--- src/rtl/uart_pkg.sv ---
// Shared types and constants for the UART transmitter (and the future receiver).
`timescale 1ns/1ps
package uart_pkg;

  typedef enum logic [2:0] {
    StIdle,
    StArm,
    StStart,
    StData,
    StParity,
    StStop
  } tx_state_t;

  localparam logic        UART_IDLE_LEVEL    = 1'b1;
  localparam logic        UART_START_LEVEL   = 1'b0;
  localparam int unsigned UART_MAX_DATA_BITS = 8;

  // Unused upper bits must be zero so they do not disturb the XOR.
  function automatic logic calc_parity(input logic [UART_MAX_DATA_BITS-1:0] data,
                                       input logic                          odd);
    return (^data) ^ odd;
  endfunction

endpackage

--- src/rtl/uart_edge_sync.sv ---
// Three-flop synchroniser with rising-edge detector; tick is one clk wide per rising edge of sig_i.
`timescale 1ns/1ps
module uart_edge_sync (
  input  logic clk,
  input  logic rst_n,
  input  logic sig_i,
  output logic tick_o
);

  logic s1_q, s1_d;
  logic s2_q, s2_d;
  logic s3_q, s3_d;

  always_comb begin
    s1_d = sig_i;
    s2_d = s1_q;
    s3_d = s2_q;
  end

  always_ff @(posedge clk or negedge rst_n) begin
    if (!rst_n) begin
      s1_q <= 1'b0;
      s2_q <= 1'b0;
      s3_q <= 1'b0;
    end else begin
      s1_q <= s1_d;
      s2_q <= s2_d;
      s3_q <= s3_d;
    end
  end

  // s1/s2 resolve metastability; s3 only delays s2 for the edge compare.
  assign tick_o = s2_q & ~s3_q;

endmodule

--- src/rtl/uart_tx.sv ---
// UART transmitter paced by a sampled baud clock: start, DATA_BITS LSB-first, optional parity, stop.
// Parity bit is built in only when UART_TX_PARITY_EN is defined.
`timescale 1ns/1ps
module uart_tx
  import uart_pkg::*;
#(
  parameter int unsigned DATA_BITS  = 8,
  parameter int unsigned STOP_BITS  = 1,
  parameter int unsigned PARITY_ODD = 0
) (
  input  logic                 clk,
  input  logic                 rst_n,
  input  logic                 baud_clk,
  input  logic [DATA_BITS-1:0] tx_data,
  input  logic                 tx_valid,
  output logic                 tx_ready,
  output logic                 tx,
  output logic                 busy
);

  localparam logic [2:0] LastBit  = 3'(DATA_BITS - 1);
  localparam logic       LastStop = 1'(STOP_BITS - 1);

  tx_state_t             state_q, state_d;
  logic [2:0]            bit_cnt_q, bit_cnt_d;
  logic                  stop_cnt_q, stop_cnt_d;
  logic [DATA_BITS-1:0]  shift_q, shift_d;
  logic                  tx_q, tx_d;
  logic                  tick;
  logic                  accept;

  uart_edge_sync u_edge_sync (
    .clk    (clk),
    .rst_n  (rst_n),
    .sig_i  (baud_clk),
    .tick_o (tick)
  );

  assign tx_ready = (state_q == StIdle);
  assign busy     = (state_q != StIdle);
  assign accept   = tx_valid & tx_ready;
  assign tx       = tx_q;

`ifdef UART_TX_PARITY_EN
  logic parity_q, parity_d;

  always_comb begin
    parity_d = parity_q;
    if (accept) begin
      parity_d = calc_parity(UART_MAX_DATA_BITS'(tx_data), PARITY_ODD[0]);
    end
  end

  always_ff @(posedge clk or negedge rst_n) begin
    if (!rst_n) begin
      parity_q <= 1'b0;
    end else begin
      parity_q <= parity_d;
    end
  end
`else
  logic unused_parity_odd;
  assign unused_parity_odd = PARITY_ODD[0];
`endif

  always_comb begin
    state_d    = state_q;
    bit_cnt_d  = bit_cnt_q;
    stop_cnt_d = stop_cnt_q;
    shift_d    = shift_q;
    unique case (state_q)
      StIdle: begin
        // A tick coinciding with accept is deliberately not seen by ARM.
        if (accept) begin
          state_d = StArm;
          shift_d = tx_data;
        end
      end
      StArm: begin
        if (tick) state_d = StStart;
      end
      StStart: begin
        if (tick) begin
          state_d   = StData;
          bit_cnt_d = 3'd0;
        end
      end
      StData: begin
        if (tick) begin
          shift_d = shift_q >> 1;
          if (bit_cnt_q == LastBit) begin
`ifdef UART_TX_PARITY_EN
            state_d    = StParity;
`else
            state_d    = StStop;
`endif
            stop_cnt_d = 1'b0;
          end else begin
            bit_cnt_d = bit_cnt_q + 3'd1;
          end
        end
      end
`ifdef UART_TX_PARITY_EN
      StParity: begin
        if (tick) begin
          state_d    = StStop;
          stop_cnt_d = 1'b0;
        end
      end
`endif
      StStop: begin
        if (tick) begin
          if (stop_cnt_q == LastStop) begin
            state_d = StIdle;
          end else begin
            stop_cnt_d = stop_cnt_q + 1'b1;
          end
        end
      end
      default: state_d = StIdle;
    endcase
  end

  // Line level follows the next state so tx lands on the same edge as the transition.
  always_comb begin
    tx_d = UART_IDLE_LEVEL;
    case (state_d)
      StStart:  tx_d = UART_START_LEVEL;
      StData:   tx_d = shift_d[0];
`ifdef UART_TX_PARITY_EN
      StParity: tx_d = parity_q;
`endif
      default:  tx_d = UART_IDLE_LEVEL;
    endcase
  end

  always_ff @(posedge clk or negedge rst_n) begin
    if (!rst_n) begin
      state_q    <= StIdle;
      bit_cnt_q  <= 3'd0;
      stop_cnt_q <= 1'b0;
      shift_q    <= '0;
      tx_q       <= UART_IDLE_LEVEL;
    end else begin
      state_q    <= state_d;
      bit_cnt_q  <= bit_cnt_d;
      stop_cnt_q <= stop_cnt_d;
      shift_q    <= shift_d;
      tx_q       <= tx_d;
    end
  end

endmodule
--- config.mk ---
export PLATFORM = asap7
export DESIGN_NAME = uart_tx
export DESIGN_NICKNAME = d
export VERILOG_FILES = /design/src/rtl/uart_pkg.sv /design/src/rtl/uart_edge_sync.sv /design/src/rtl/uart_tx.sv
export SDC_FILE = /design/constraint.sdc
export NUM_CORES = 1
export LEC_CHECK = 0
export ABC_AREA = 1
export BUFFER_PORTS_ARGS = -buffer_cell BUFx4_ASAP7_75t_R
export CELL_PAD_IN_SITES_DETAIL_PLACEMENT = 0
export CELL_PAD_IN_SITES_GLOBAL_PLACEMENT = 1
export CORE_MARGIN = 2
export CORE_UTILIZATION = 35
export CORNER = WC
export CTS_BUF_LIST = BUFx8_ASAP7_75t_R BUFx16f_ASAP7_75t_R
export DETAILED_ROUTE_END_ITERATION = 12
export PLACE_DENSITY = 0.6
export SYNTH_ARGS = -nofsm -noshare
export SYNTH_HDL_FRONTEND = slang
export SYNTH_SLANG_ARGS = --single-unit
--- constraint.sdc ---
# times in ps, capacitances in fF
create_clock -name clk -period 430 [get_ports clk]
set_clock_uncertainty 10 [all_clocks]
set_input_delay 21.5 -clock clk [delete_from_list [all_inputs] [get_ports clk]]
set_output_delay 21.5 -clock clk [all_outputs]
set_load 5 [all_outputs]
==> summary by stage, run 1 <==
Status
The run finished with clean final reports.

Yosys
The gate count of the mapped netlist is 97. The fraction of synthesized cell area taken by the top area cell type is around 46%. The netlist uses 25 different library cells. After synthesis, the cell types taking the most area are DFFASRHQNx1 (46%), OAI21x1 (10%), AOI22x1 (5.9%), NAND2x2 (5.9%), NAND2x1 (4.1%). The synthesized netlist occupies a cell area of between 10 and 15 sq um. Each instance of the synthesized netlist takes up on average ~0.15 sq um. The share of the Yosys chip area taken by registers is ~46%. After synthesis, the share of flip-flops with an asynchronous set or reset is 100%. Counting flops and latches in the post-synthesis netlist gives 18. The post-synthesis cell type with the largest combined area is DFFASRHQNx1. The most used flip-flop cell after synthesis is DFFASRHQNx1. The total number of yosys warnings is 1.

Setup path
The critical path launch point type is a flop. The worst endpoint required time is between 400 and 500 ps. STA puts the critical path data arrival time at 404 ps. In this run the critical register-to-register path is captured at shift_q[7]$_DFFE_PN0P_. The critical path in this run is classified as reg -> reg. The number of cells on the worst reg-to-reg path is 6. The flop-to-flop setup slack is 49 ps. In this run the critical register-to-register path is launched from state_q[2]$_DFF_PN0_. Of all nets on the critical path, the largest fanout is 7.

The worst setup path is captured at a flop.

Floorplan
The die covers about 110 sq um. The core region is 39.9 sq um. The number of placement rows is 23.

15 I/O pins were placed. The initial core utilization is a little under two fifths. The floorplan step set the die height to ~11 microns. In this run the horizontal extent of the chip is 10.5 microns.

Clock network
The master cell of the clock root buffer is BUFx8. The TritonCTS clock tree is built. The clock latency on the worst-skew pair is 62 ps. The sink count of the clock tree is 18. The clock-pin transition on the worst setup and hold timing paths is 21 ps. The CTS buffer count is 3. The clock passes through at most 2 buffers. The depth of the CTS H-tree is 1.

Routing
The total wire length after detailed routing is 244 microns. The number of search-and-repair iterations in the first detailed-routing pass is 2. The count of routing violations after the opening detailed-route iteration is 27. Once detail routing completed, the nets flagged for antenna violations numbered 0. The remaining routing DRC violations is 0.

The routed layout has about 960 vias. The average wire length per cell after detail routing is around 1.3 microns. After detailed routing, the number of vias per cell comes to 5.10.

Timing
The maximum frequency from static timing analysis is roughly 2600 MHz. Setup repair after global routing left no endpoint under its margin. The worst pin sits at a relative slew slack of approximately three fifths.

For the pin with the worst max-slew slack, the measured transition is approximately 120 ps. The accumulated negative setup slack is 0 ps. The number of pins with negative max-slew slack in the final report is 0. The number of hold violations in the final report was 0. The final clock period utilization by the worst path is slightly below 90%. The minimum clock period is approximately 380 ps. Setup violations remaining at the end of the flow were counted as 0. Final hold analysis gives a worst-case slack of 13.8 ps.

Pwr
Total power for the finished layout comes to 193 uW. Power spread over the standard cell area amounts to ~10000 mW/mm^2. IR analysis of the VDD net gives a maximum drop of approximately 3000 uV.

Summed over all cells, the static leakage comes to between 0.15 and 0.2 uW.

Placed design
The wire-length estimate of the detail-placed layout is between 150 and 200 microns. Routability-driven placement finished with a final weighted congestion of 0.506. In this run the tool buffered the top-level ports with 14 buffer cells. Counting tap cells, the placed design contains a total of 174 instances.

GRT
For this run the aggregate overflow at the end of global routing stands at 0. Global routing used 2.92% of the available tracks. The number of global-route vias before repair is about 920. The first global-routing pass estimated between 400 and 500 microns of wire. Entering global routing, the biggest net connects 19 pins.

Finish
The final core area utilization is between 40% and 50%. The count of cells in the finished layout, fillers not included, comes to around 190. 0 antenna diodes ended up in the layout. The fraction of layout cells with a size suffix above 1 is between 30% and 40%. The number of nets in the final layout is roughly 160. The area overhead of the layout relative to synthesis is 33.3%. The filler cells instantiated in the layout total between 200 and 250.

Worst hold path
The path with the worst hold slack has its endpoint at u_edge_sync.s1_q$_DFF_PN0_. In this run the most critical hold path is launched from baud_clk. The tightest min-delay check is of the in -> reg type. The hold path depth is 3.

Run
Max-cap violations in this run came to 0.
[layer usage]
metal	wire [microns]	vias to the layer above	global-route usage (%)
M7	0	-	0
M4	19	8	1.35
M1	-	382	-
M3	113	38	5.05
M6	0	0	0
M5	8	0	1.16
M2	103	535	6.77
[power breakdown]
part | leakage, uW | switching [uW] | internal (uW)
registers | 0.0414 | 13.4 | 55.4
logic | 0.130 | 50.4 | 36.8
clock network | 0.0132 | 12.5 | 24.6
[how the worst max path moves through the flow]
stage / start / endpoint / slack, ps / cells after the start
6_report: state_q[2]$_DFF_PN0_ / shift_q[7]$_DFFE_PN0P_ / 49 / 6
5_1_grt: state_q[2]$_DFF_PN0_ / shift_q[7]$_DFFE_PN0P_ / 32 / 6
4_1_cts: state_q[2]$_DFF_PN0_ / shift_q[7]$_DFFE_PN0P_ / 47 / 6
3_5_place_dp: state_q[2]$_DFF_PN0_ / shift_q[7]$_DFFE_PN0P_ / 49 / 6
3_3_place_gp: state_q[2]$_DFF_PN0_ / shift_q[7]$_DFFE_PN0P_ / 58 / 6
2_1_floorplan: state_q[1]$_DFF_PN0_ / tx$_DFF_PN1_ / 58 / 7
[synth_stat cells (2+ instances only)]
cell type,number
AOI22x1,6
NAND2x1,7
OAI21x1,13
INVx1,13
AO21x1,4
NOR2x2,2
INVx2,3
NAND2x2,6
NAND3x1,3
NOR2x1,4
AND2x2,4
INVx4,2
DFFASRHQNx1,18
[kinds of logic (layout without fill, tap and decap cells)]
logic type	after synthesis	after routing	synth area share [%]
compound gates	26	26	20.6
xor+xnor	1	1	1.08
buf+inv	20	49	7.65
flops	18	18	45.9
other cells	1	18	0.294
simple gates	31	31	24.4
[area by class of cell]
cell class	count	area [sq um]	area share, %
tap	46	1.34	6.77
sequential	18	6.82	34.5
clock buffer	4	0.700	3.53
multi-input combinational	58	6.85	34.6
inverter	19	0.991	5.01
timing repair buffer	26	2.30	11.6
tie	18	0.787	3.98
[placed cells by master, fill, tap and decap left out, types with 3 or more instances in the layout]
| cell type | netlist | final |
|---|---|---|
| AND2x2 | 4 | 4 |
| AO21x1 | 4 | 4 |
| AOI22x1 | 6 | 6 |
| BUFx2 | 0 | 12 |
| BUFx4 | 0 | 14 |
| BUFx8 | 0 | 4 |
| DFFASRHQNx1 | 18 | 18 |
| INVx1 | 13 | 13 |
| INVx2 | 3 | 3 |
| NAND2x1 | 7 | 7 |
| NAND2x2 | 6 | 6 |
| NAND3x1 | 3 | 3 |
| NOR2x1 | 4 | 4 |
| OAI21x1 | 13 | 13 |
| TIEHIx1 | 1 | 18 |
[sequential cells by signal (all words and copies together), names as in the netlist]
| name | count |
|---|---|
| bit_cnt_q | 3 |
| shift_q | 8 |
| state_q | 3 |
| tx | 1 |
| u_edge_sync.s1_q | 1 |
| u_edge_sync.s2_q | 1 |
| u_edge_sync.s3_q | 1 |
[repair_timing]
action / 4_1_cts / 5_1_grt
setup endpoints to repair: 0 / 0
hold buffers: 11 / 0
gates resized for setup: 0 / 0
hold endpoints to repair: 26 / 0
setup buffers: 0 / 0
[stage by stage]
step	worst slack, ps	area [sq um]
4_1_cts	46.9	19.8
6_report	49.2	19.8
2_1_floorplan	57.7	15.6
3_5_place_dp	48.9	18.3
3_3_place_gp	58.0	18.3
5_1_grt	32.2	19.8
[critical path, cell delays in order, from the launching register on]
cell and delay [ps]:
DFFASRHQNx1 132, INVx2 47, NOR3x2 41, NAND2x2 39
NAND2x2 35, NOR2x1 20, AO21x2 26
No activity file was read; power rests on OpenSTA's default activity.
==> run 2, diff against run 1 <==
--- a/config.mk
+++ b/config.mk
@@ -6,7 +6,7 @@
 export NUM_CORES = 1
 export LEC_CHECK = 0
 export ABC_AREA = 1
-export BUFFER_PORTS_ARGS = -buffer_cell BUFx4_ASAP7_75t_R
+export BUFFER_PORTS_ARGS = -buffer_cell BUFx2_ASAP7_75t_R
 export CELL_PAD_IN_SITES_DETAIL_PLACEMENT = 0
 export CELL_PAD_IN_SITES_GLOBAL_PLACEMENT = 1
 export CORE_MARGIN = 2
==> summary by stage, run 2 (same netlist as run 1, synthesis figures left out) <==
Clock network
The sink count of the clock tree is 18 (unchanged). The depth of the CTS H-tree is 1 (unchanged). The master cell of the clock root buffer is BUFx8. The maximum clock path buffer count is 2 (unchanged).

The clock latency on the worst-skew pair is 62 ps (about the same). The clock-pin transition on the worst setup and hold timing paths is 21 ps (about the same). The CTS buffer count came to 3 (unchanged). The number of buffers added to fix hold violations after cts was 14 (+3).

The number of cells upsized or downsized after cts is 0 (unchanged). The TritonCTS clock tree is built. The number of setup buffers added after CTS is 0 (unchanged).

Floorplan
The total core area is 39.9 sq um (unchanged). The count of boundary I/O pins is 15 (unchanged). The floorplan die area was 111 sq um (unchanged). The number of placement rows is 23 (unchanged). The initial core utilization is 37.2% (unchanged). The die boundary width is 10.5 microns (unchanged). The chip height is 10.5 microns (unchanged).

Status
The run finished with clean final reports.

Finish
The number of flip-flops in the largest register is 8 (unchanged). The sequential cell area was 6.82 sq um (unchanged). The total inserted antenna cells is 0 (unchanged). Counting flops per register, the top entry is shift_q. In the final layout, the registers with the most flip-flops are shift_q: 8 flops, bit_cnt_q: 3 flops, state_q: 3 flops. The fraction of layout cells with a size suffix above 1 was 39.0% (+1.3 points). The number of nets in the final layout is 159 (+1.9%). In the layout the commonest cells are BUFx2 (29), DFFASRHQNx1 (18), TIEHIx1 (18). The final-layout fill cell count was 226 (unchanged).

The library cell used most frequently in the layout, excluding fill and tap cells, is BUFx2. The area overhead of the layout relative to synthesis is 32.0%. The final core area utilization is 49.1% (-0.47 points). The multi-input combinational cell area is 6.85 sq um (unchanged).

Timing
Setup repair after global routing left no endpoint under its margin. The number of pins with negative max-slew slack in the final report is 0 (unchanged). The measured slew at the worst slew-check pin is 114 ps (-9.62 ps).

The maximum frequency from static timing analysis came to 2640 MHz (+0.65%). The final clock period utilization by the worst path was 88.0% (-0.57 points). The number of hold violations in the final report is 0 (unchanged). The minimum clock period was 378 ps (-2.44 ps). The tightest slew margin relative to the limit is 64.5% (+3.0 points). The number of failing setup endpoints in the final timing report is 0 (unchanged). The accumulated negative setup slack is 0 ps (unchanged).

Pwr
The power density of the placed cells is 9760 mW/mm^2 (about the same). The design internal power is 114 uW (-2.0%). The sum of internal, switching and leakage power was 191 uW (-1.0%). The switching power as a share of total power is 40.1% (+0.63 points). The share of power burned in registers was 36.0% (+0.4 points).

The fraction of power consumed by the clock network is 19.4% (+0.2 points). The share of total power in combinational logic came to 44.6% (-0.6 points). The maximum vdd ir drop is 2410 uV (-19%). The switching component of the power is 76.7 uW (+0.55%). The leakage dissipation is 0.177 uW (-4.0%).

Placed design
The HPWL after detailed placement came to 200 microns (+2.4%). The count of port buffers added during placement is 14 (unchanged). The placer congestion estimate is 0.509 (+0.61%).

Setup path
The path type of the worst setup path is reg -> reg. STA classifies the critical path endpoint as a flop. The critical path launch point type is a flop. The maximum fanout along the worst path is 7 (unchanged). The critical path arrival is 402 ps (-2 ps). The worst endpoint required time is 454 ps (about the same).

Routing
The number of search-and-repair iterations in the first detailed-routing pass is 3 (+1). The remaining routing DRC violations is 0 (unchanged). The average wire length per cell after detail routing is 1.28 microns (-0.76%). The count of routing violations after the opening detailed-route iteration is 18 (-33%).

The total wire length after detailed routing is 246 microns (+0.82%). The post-detailed-route count of antenna-violating nets was 0 (unchanged). The ratio of routed vias to standard cells is 5.01 (-1.7%). The vias after detailed routing is 962 (-0.10%).

Worst hold path
The min-delay analysis places its worst path in the category in -> reg.

GRT
The number of global-route vias before repair came to 958 (+3.9%). The overall global routing resource usage was 2.99% (+0.070 points). The aggregate global routing overflow is 0 (unchanged). The wire length of the first global-routing pass was 427 microns (+1.4%). The largest net degree at the start of global routing was 18 (-1).

Run
The number of max-capacitance violations reported is 0 (unchanged).
## run 2: cell count changes in the layout (fill, tap and decap cells not counted)
cell | before | now
BUFx2 | 12 | 29
BUFx4 | 14 | 0
## run 2: final timing paths
check	from	to	slack, ps	depth (start not counted)
max	state_q[2]$_DFF_PN0_	shift_q[7]$_DFFE_PN0P_	52	6
min	baud_clk	u_edge_sync.s1_q$_DFF_PN0_	1	3
max reg2reg	state_q[2]$_DFF_PN0_	shift_q[7]$_DFFE_PN0P_	52	6
min reg2reg	u_edge_sync.s1_q$_DFF_PN0_	u_edge_sync.s2_q$_DFF_PN0_	58	1
max in group asynchronous	rst_n	shift_q[1]$_DFFE_PN0P_	324	5
min in group asynchronous	rst_n	tx$_DFF_PN1_	19	5
## run 2: power by group through the flow
stage / combinational (uW) / clock, uW / sequential, uW
floorplan: 75.5 / 0 / 67.4
global placement: 84.1 / 0 / 69.5
detailed placement: 84.6 / 0 / 69.6
CTS: 86.2 / 38.0 / 69.0
global route: 90.2 / 39.7 / 69.8
finish: 85.3 / 37.2 / 68.8
## run 2: final cells by class
type / count / share of cell area, %
tie cells: 18 / 4.01
multi-input cells: 58 / 34.9
inverters: 19 / 5.06
clock buffers: 4 / 3.57
repair buffers: 29 / 10.8
well taps: 46 / 6.84
flip-flops and latches: 18 / 34.8
## run 2: routing by layer
layer	global-route usage [%]	vias up	routed length [microns]
M4	1.42	11	22
M7	0	-	0
M2	6.19	527	99
M5	1.24	0	11
M1	-	388	-
M3	5.75	36	113
M6	0	0	0
## run 2: stage by stage
stage	worst slack [ps]	cells	cell area, sq um	hold WS (ps)
floorplan	57.7	114	15.6	-31.3
finish	51.7	192	19.6	1.44
global route	37.5	192	19.6	0.780
CTS	48.4	192	19.6	0.658
global placement	57.3	174	17.9	18.3
detailed placement	49.1	174	17.9	18.4
## run 2: worst max-delay path, stage by stage, from the launching register on
cell,delay [ps]
DFFASRHQNx1,131
INVx2,46
NOR3x2,40
NAND2x2,39
NAND2x2,35
NOR2x1,20
AO21x2,27
==> run 3, diff against run 2 <==
--- a/config.mk
+++ b/config.mk
@@ -17,4 +17,6 @@
 export PLACE_DENSITY = 0.6
 export SYNTH_ARGS = -nofsm -noshare
 export SYNTH_HDL_FRONTEND = slang
+export SYNTH_HIERARCHICAL = 1
+export SYNTH_MINIMUM_KEEP_SIZE = 0
 export SYNTH_SLANG_ARGS = --single-unit
==> summary by stage, run 3 <==
Clock network
The clock latency on the worst-skew pair is 63 ps (about the same). The maximum clock path buffer count is 2 (unchanged). The CTS buffer count is 3 (unchanged). The clock-pin transition on the worst setup and hold timing paths is 22 ps (about the same). The sink count of the clock tree is 18 (unchanged). The master cell of the clock root buffer is BUFx8.

TritonCTS built the clock tree. The depth of the CTS H-tree came to 1 (unchanged).

Placed design
The placer congestion estimate is 0.482 (-5.3%). The placed cell area came to 17.5 sq um (-2.4%). The HPWL after detailed placement is 191 microns (-4.3%). The count of port buffers added during placement is 14 (unchanged). The count of placed standard cells including taps is 172 (-1.1%).

Finish
The number of nets in the final layout is 157 (-1.3%). The area of all placed cells without fillers is 19.2 sq um (-2.2%). The most common cell after layout, fill and taps aside is BUFx2.

The largest registers in the layout are shift_q: 8 flops, bit_cnt_q: 3 flops, state_q: 3 flops. The fraction of layout cells with a size suffix above 1 is 35.4% (-3.6 points). Leaving out fill and tap cells, the most frequent cells in the layout are BUFx2 (30), INVx1 (18), DFFASRHQNx1 (18), TIEHIx1 (18). The number of non-filler instances in the completed layout is 190 (-1.0%). The total inserted antenna cells is 0 (unchanged). The register bank with the most flops is shift_q. The final-layout fill cell count is 221 (-2.2%). The number of flip-flops in the largest register is 8 (unchanged). The area overhead of the layout relative to synthesis is 32.4%.

Worst hold path
The startpoint of the worst hold path is baud_clk. The tightest min-delay check is of the in -> reg type.

Yosys
The gate count of the mapped netlist is 96 (-1.0%). The portion of the post-synthesis area used by sequential elements was 47.1% (+1.2 points). The number of distinct standard cells referenced by the synthesized netlist came to 25 (unchanged). The total number of yosys warnings is 33 (+32). The async set or reset register ratio after synthesis is 100% (unchanged). The post-synthesis sequential element count is 18 (unchanged). Yosys attributes the largest share of cell area to DFFASRHQNx1 (47%), OAI21x1 (6.4%), AOI22x1 (6.0%), INVx1 (5.4%), NOR2x1 (4.8%). The fraction of synthesized cell area taken by the top area cell type came to 47.1% (+1.2 points). After synthesis, the most frequently instantiated cells are DFFASRHQNx1 (18), INVx1 (18), NOR2x1 (8), OAI21x1 (8), AOI22x1 (6). The mean post-synth cell area is 0.151 sq um (-1.4%).

The post-synthesis cell type with the largest combined area is DFFASRHQNx1. The most common flop cell mapped by yosys is DFFASRHQNx1. The area of the mapped netlist was 14.5 sq um (-2.5%).

Timing
Setup repair after global routing left no endpoint under its margin. The number of pins with negative max-slew slack in the final report is 0 (unchanged). The measured slew at the worst slew-check pin is 145 ps (+31.1 ps).

The minimum clock period came to 388 ps (+9.44 ps). The maximum frequency from static timing analysis came to 2580 MHz (-2.4%). The number of failing setup endpoints in the final timing report is 0 (unchanged).

The number of hold violations in the final report was 0 (unchanged). The tightest slew margin relative to the limit was 54.7% (-9.7 points). The accumulated negative setup slack is 0 ps (unchanged).

The final clock period utilization by the worst path is 90.2% (+2.2 points).

Setup path
The path type of the worst setup path is reg -> reg. The worst endpoint required time came to 455 ps (about the same). In this run the critical register-to-register path is launched from state_q[1]$_DFF_PN0_. Traced cell by cell, the critical path runs through INVx3 > NAND3x1 > NOR2x1 > NOR3x1 > NOR2x1 > OAI21x1. The source of the critical timing path is state_q[1]$_DFF_PN0_. The highest cell delay on the worst timing path came to 122 ps (-9 ps).

The maximum fanout along the worst path is 8 (+1). The kind of end point of the critical path is a flop. STA classifies the critical path startpoint as a flop. The cell occurring most often along the worst timing path is NOR2x1. The critical path arrival is 413 ps (+11 ps).

The worst-path cell with the longest stage delay is DFFASRHQNx1.

Pwr
The sum of internal, switching and leakage power is 180 uW (-6.2%). The design internal power is 108 uW (-5.3%). The share of total power in combinational logic is 39.9% (-4.7 points). The maximum vdd ir drop is 2420 uV (+0.55%). The leakage dissipation came to 0.166 uW (-6.3%).

The power density of the placed cells is 9360 mW/mm^2 (-4.1%). The switching component of the power is 70.9 uW (-7.5%). The share of power burned in registers is 39.2% (+3.2 points).

The switching power as a share of total power is 39.5% (-0.57 points). The fraction of power consumed by the clock network is 20.9% (+1.5 points).

Routing
The ratio of routed vias to standard cells was 4.84 (-3.4%). The remaining routing DRC violations was 0 (unchanged). The routed wire length on M3 is 110 microns (-2.7%). The post-detailed-route count of antenna-violating nets was 0 (unchanged). The average wire length per cell after detail routing is 1.27 microns (-1.0%). The count of routing violations after the opening detailed-route iteration is 13 (-5). The M2 routed wirelength after detailed routing is 102 microns (+3.0%). The number of search-and-repair iterations in the first detailed-routing pass is 2 (-1). The total wire length after detailed routing came to 241 microns (-2.0%). The sum of M4 wire segment lengths after detailed routing was 14 microns (-36%).

The vias after detailed routing is 920 (-4.4%).

GRT
The wire length of the first global-routing pass was 409 microns (-4.2%). The overall global routing resource usage came to 2.92% (-0.066 points). The number of global-route vias before repair is 904 (-5.6%). The largest net degree at the start of global routing is 18 (unchanged). The aggregate global routing overflow is 0 (unchanged).

Run
The number of max-capacitance violations reported is 0 (unchanged).

Floorplan
The floorplan die area came to 109 sq um (-1.5%). The number of placement rows is 23 (unchanged). The total core area is 39.6 sq um (-0.84%).

The die boundary width came to 10.4 microns (-0.77%). The chip height came to 10.4 microns (-0.77%). The count of boundary I/O pins came to 15 (unchanged).

The initial core utilization is 36.6% (-0.60 points).

Status
The run finished with clean final reports.
[run 3: layout make-up]
| class | instances | area, sq um | area share, % |
|---|---|---|---|
| multi-input combinational | 51 | 6.24 | 32.5 |
| clock buffer | 4 | 0.700 | 3.65 |
| inverter | 23 | 1.11 | 5.78 |
| tap | 46 | 1.34 | 6.99 |
| timing repair buffer | 30 | 2.19 | 11.4 |
| sequential | 18 | 6.82 | 35.6 |
| tie | 18 | 0.787 | 4.10 |
[run 3: metal layers]
layer  share of wire, %  vias up  track usage, %
M1                    -      375               -
M5                  5.4        0            1.21
M7                    0        -               0
M3                   46       25            5.47
M6                    0        0               0
M2                   42      507            6.30
M4                  5.8       13            1.32
[run 3: kinds of logic after synthesis]
kind of cell / Yosys count / synth area share, %
other cells: 2 / 0.604
buf+inv: 25 / 9.26
flops: 18 / 47.1
simple gates: 28 / 22.4
xor+xnor: 1 / 1.11
compound gates: 22 / 19.5
[run 3: path summary, 6_finish.rpt]
check	to	slack, ps	cells past startpoint
worst max-delay path	tx$_DFF_PN1_	42	6
worst min-delay path	u_edge_sync/s1_q$_DFF_PN0_	1	3
worst max register to register	tx$_DFF_PN1_	42	6
worst min register to register	u_edge_sync/s2_q$_DFF_PN0_	59	1
max in group asynchronous	shift_q[6]$_DFFE_PN0P_	324	5
min in group asynchronous	tx$_DFF_PN1_	19	5
[run 3: critical path, delay by kind of cell, from the launching register on]
family	cells	cell delay, ps
buffers and inverters	1	37
AOI/OAI and AO/OA	1	20
and+or+nand+nor	4	170
DFF	1	122
[run 3: stage by stage]
step,hold slack [ps],utilization (%),setup slack (ps)
6_report,1.20,48.5,42.2
5_1_grt,0.992,48.5,24.2
4_1_cts,0.579,48.5,37.2
3_5_place_dp,18.8,44.1,36.8
3_3_place_gp,18.4,44.1,40.2
2_1_floorplan,-31.3,-,47.0
[run 3: power by group through the flow]
stage	clock network (uW)	registers (uW)	logic, uW
2_1_floorplan	0	67.0	65.3
3_3_place_gp	0	71.0	71.0
3_5_place_dp	0	71.1	71.3
4_1_cts	38.2	70.5	73.0
5_1_grt	39.7	71.6	76.3
6_report	37.5	70.3	71.7
[run 3: timing repair]
| item | in CTS | in global routing |
|---|---|---|
| setup endpoints to repair | 0 | 0 |
| resized for setup | 0 | 0 |
| hold buffers | 14 | 0 |
| hold endpoints to repair | 26 | 0 |
| setup buffers | 0 | 0 |
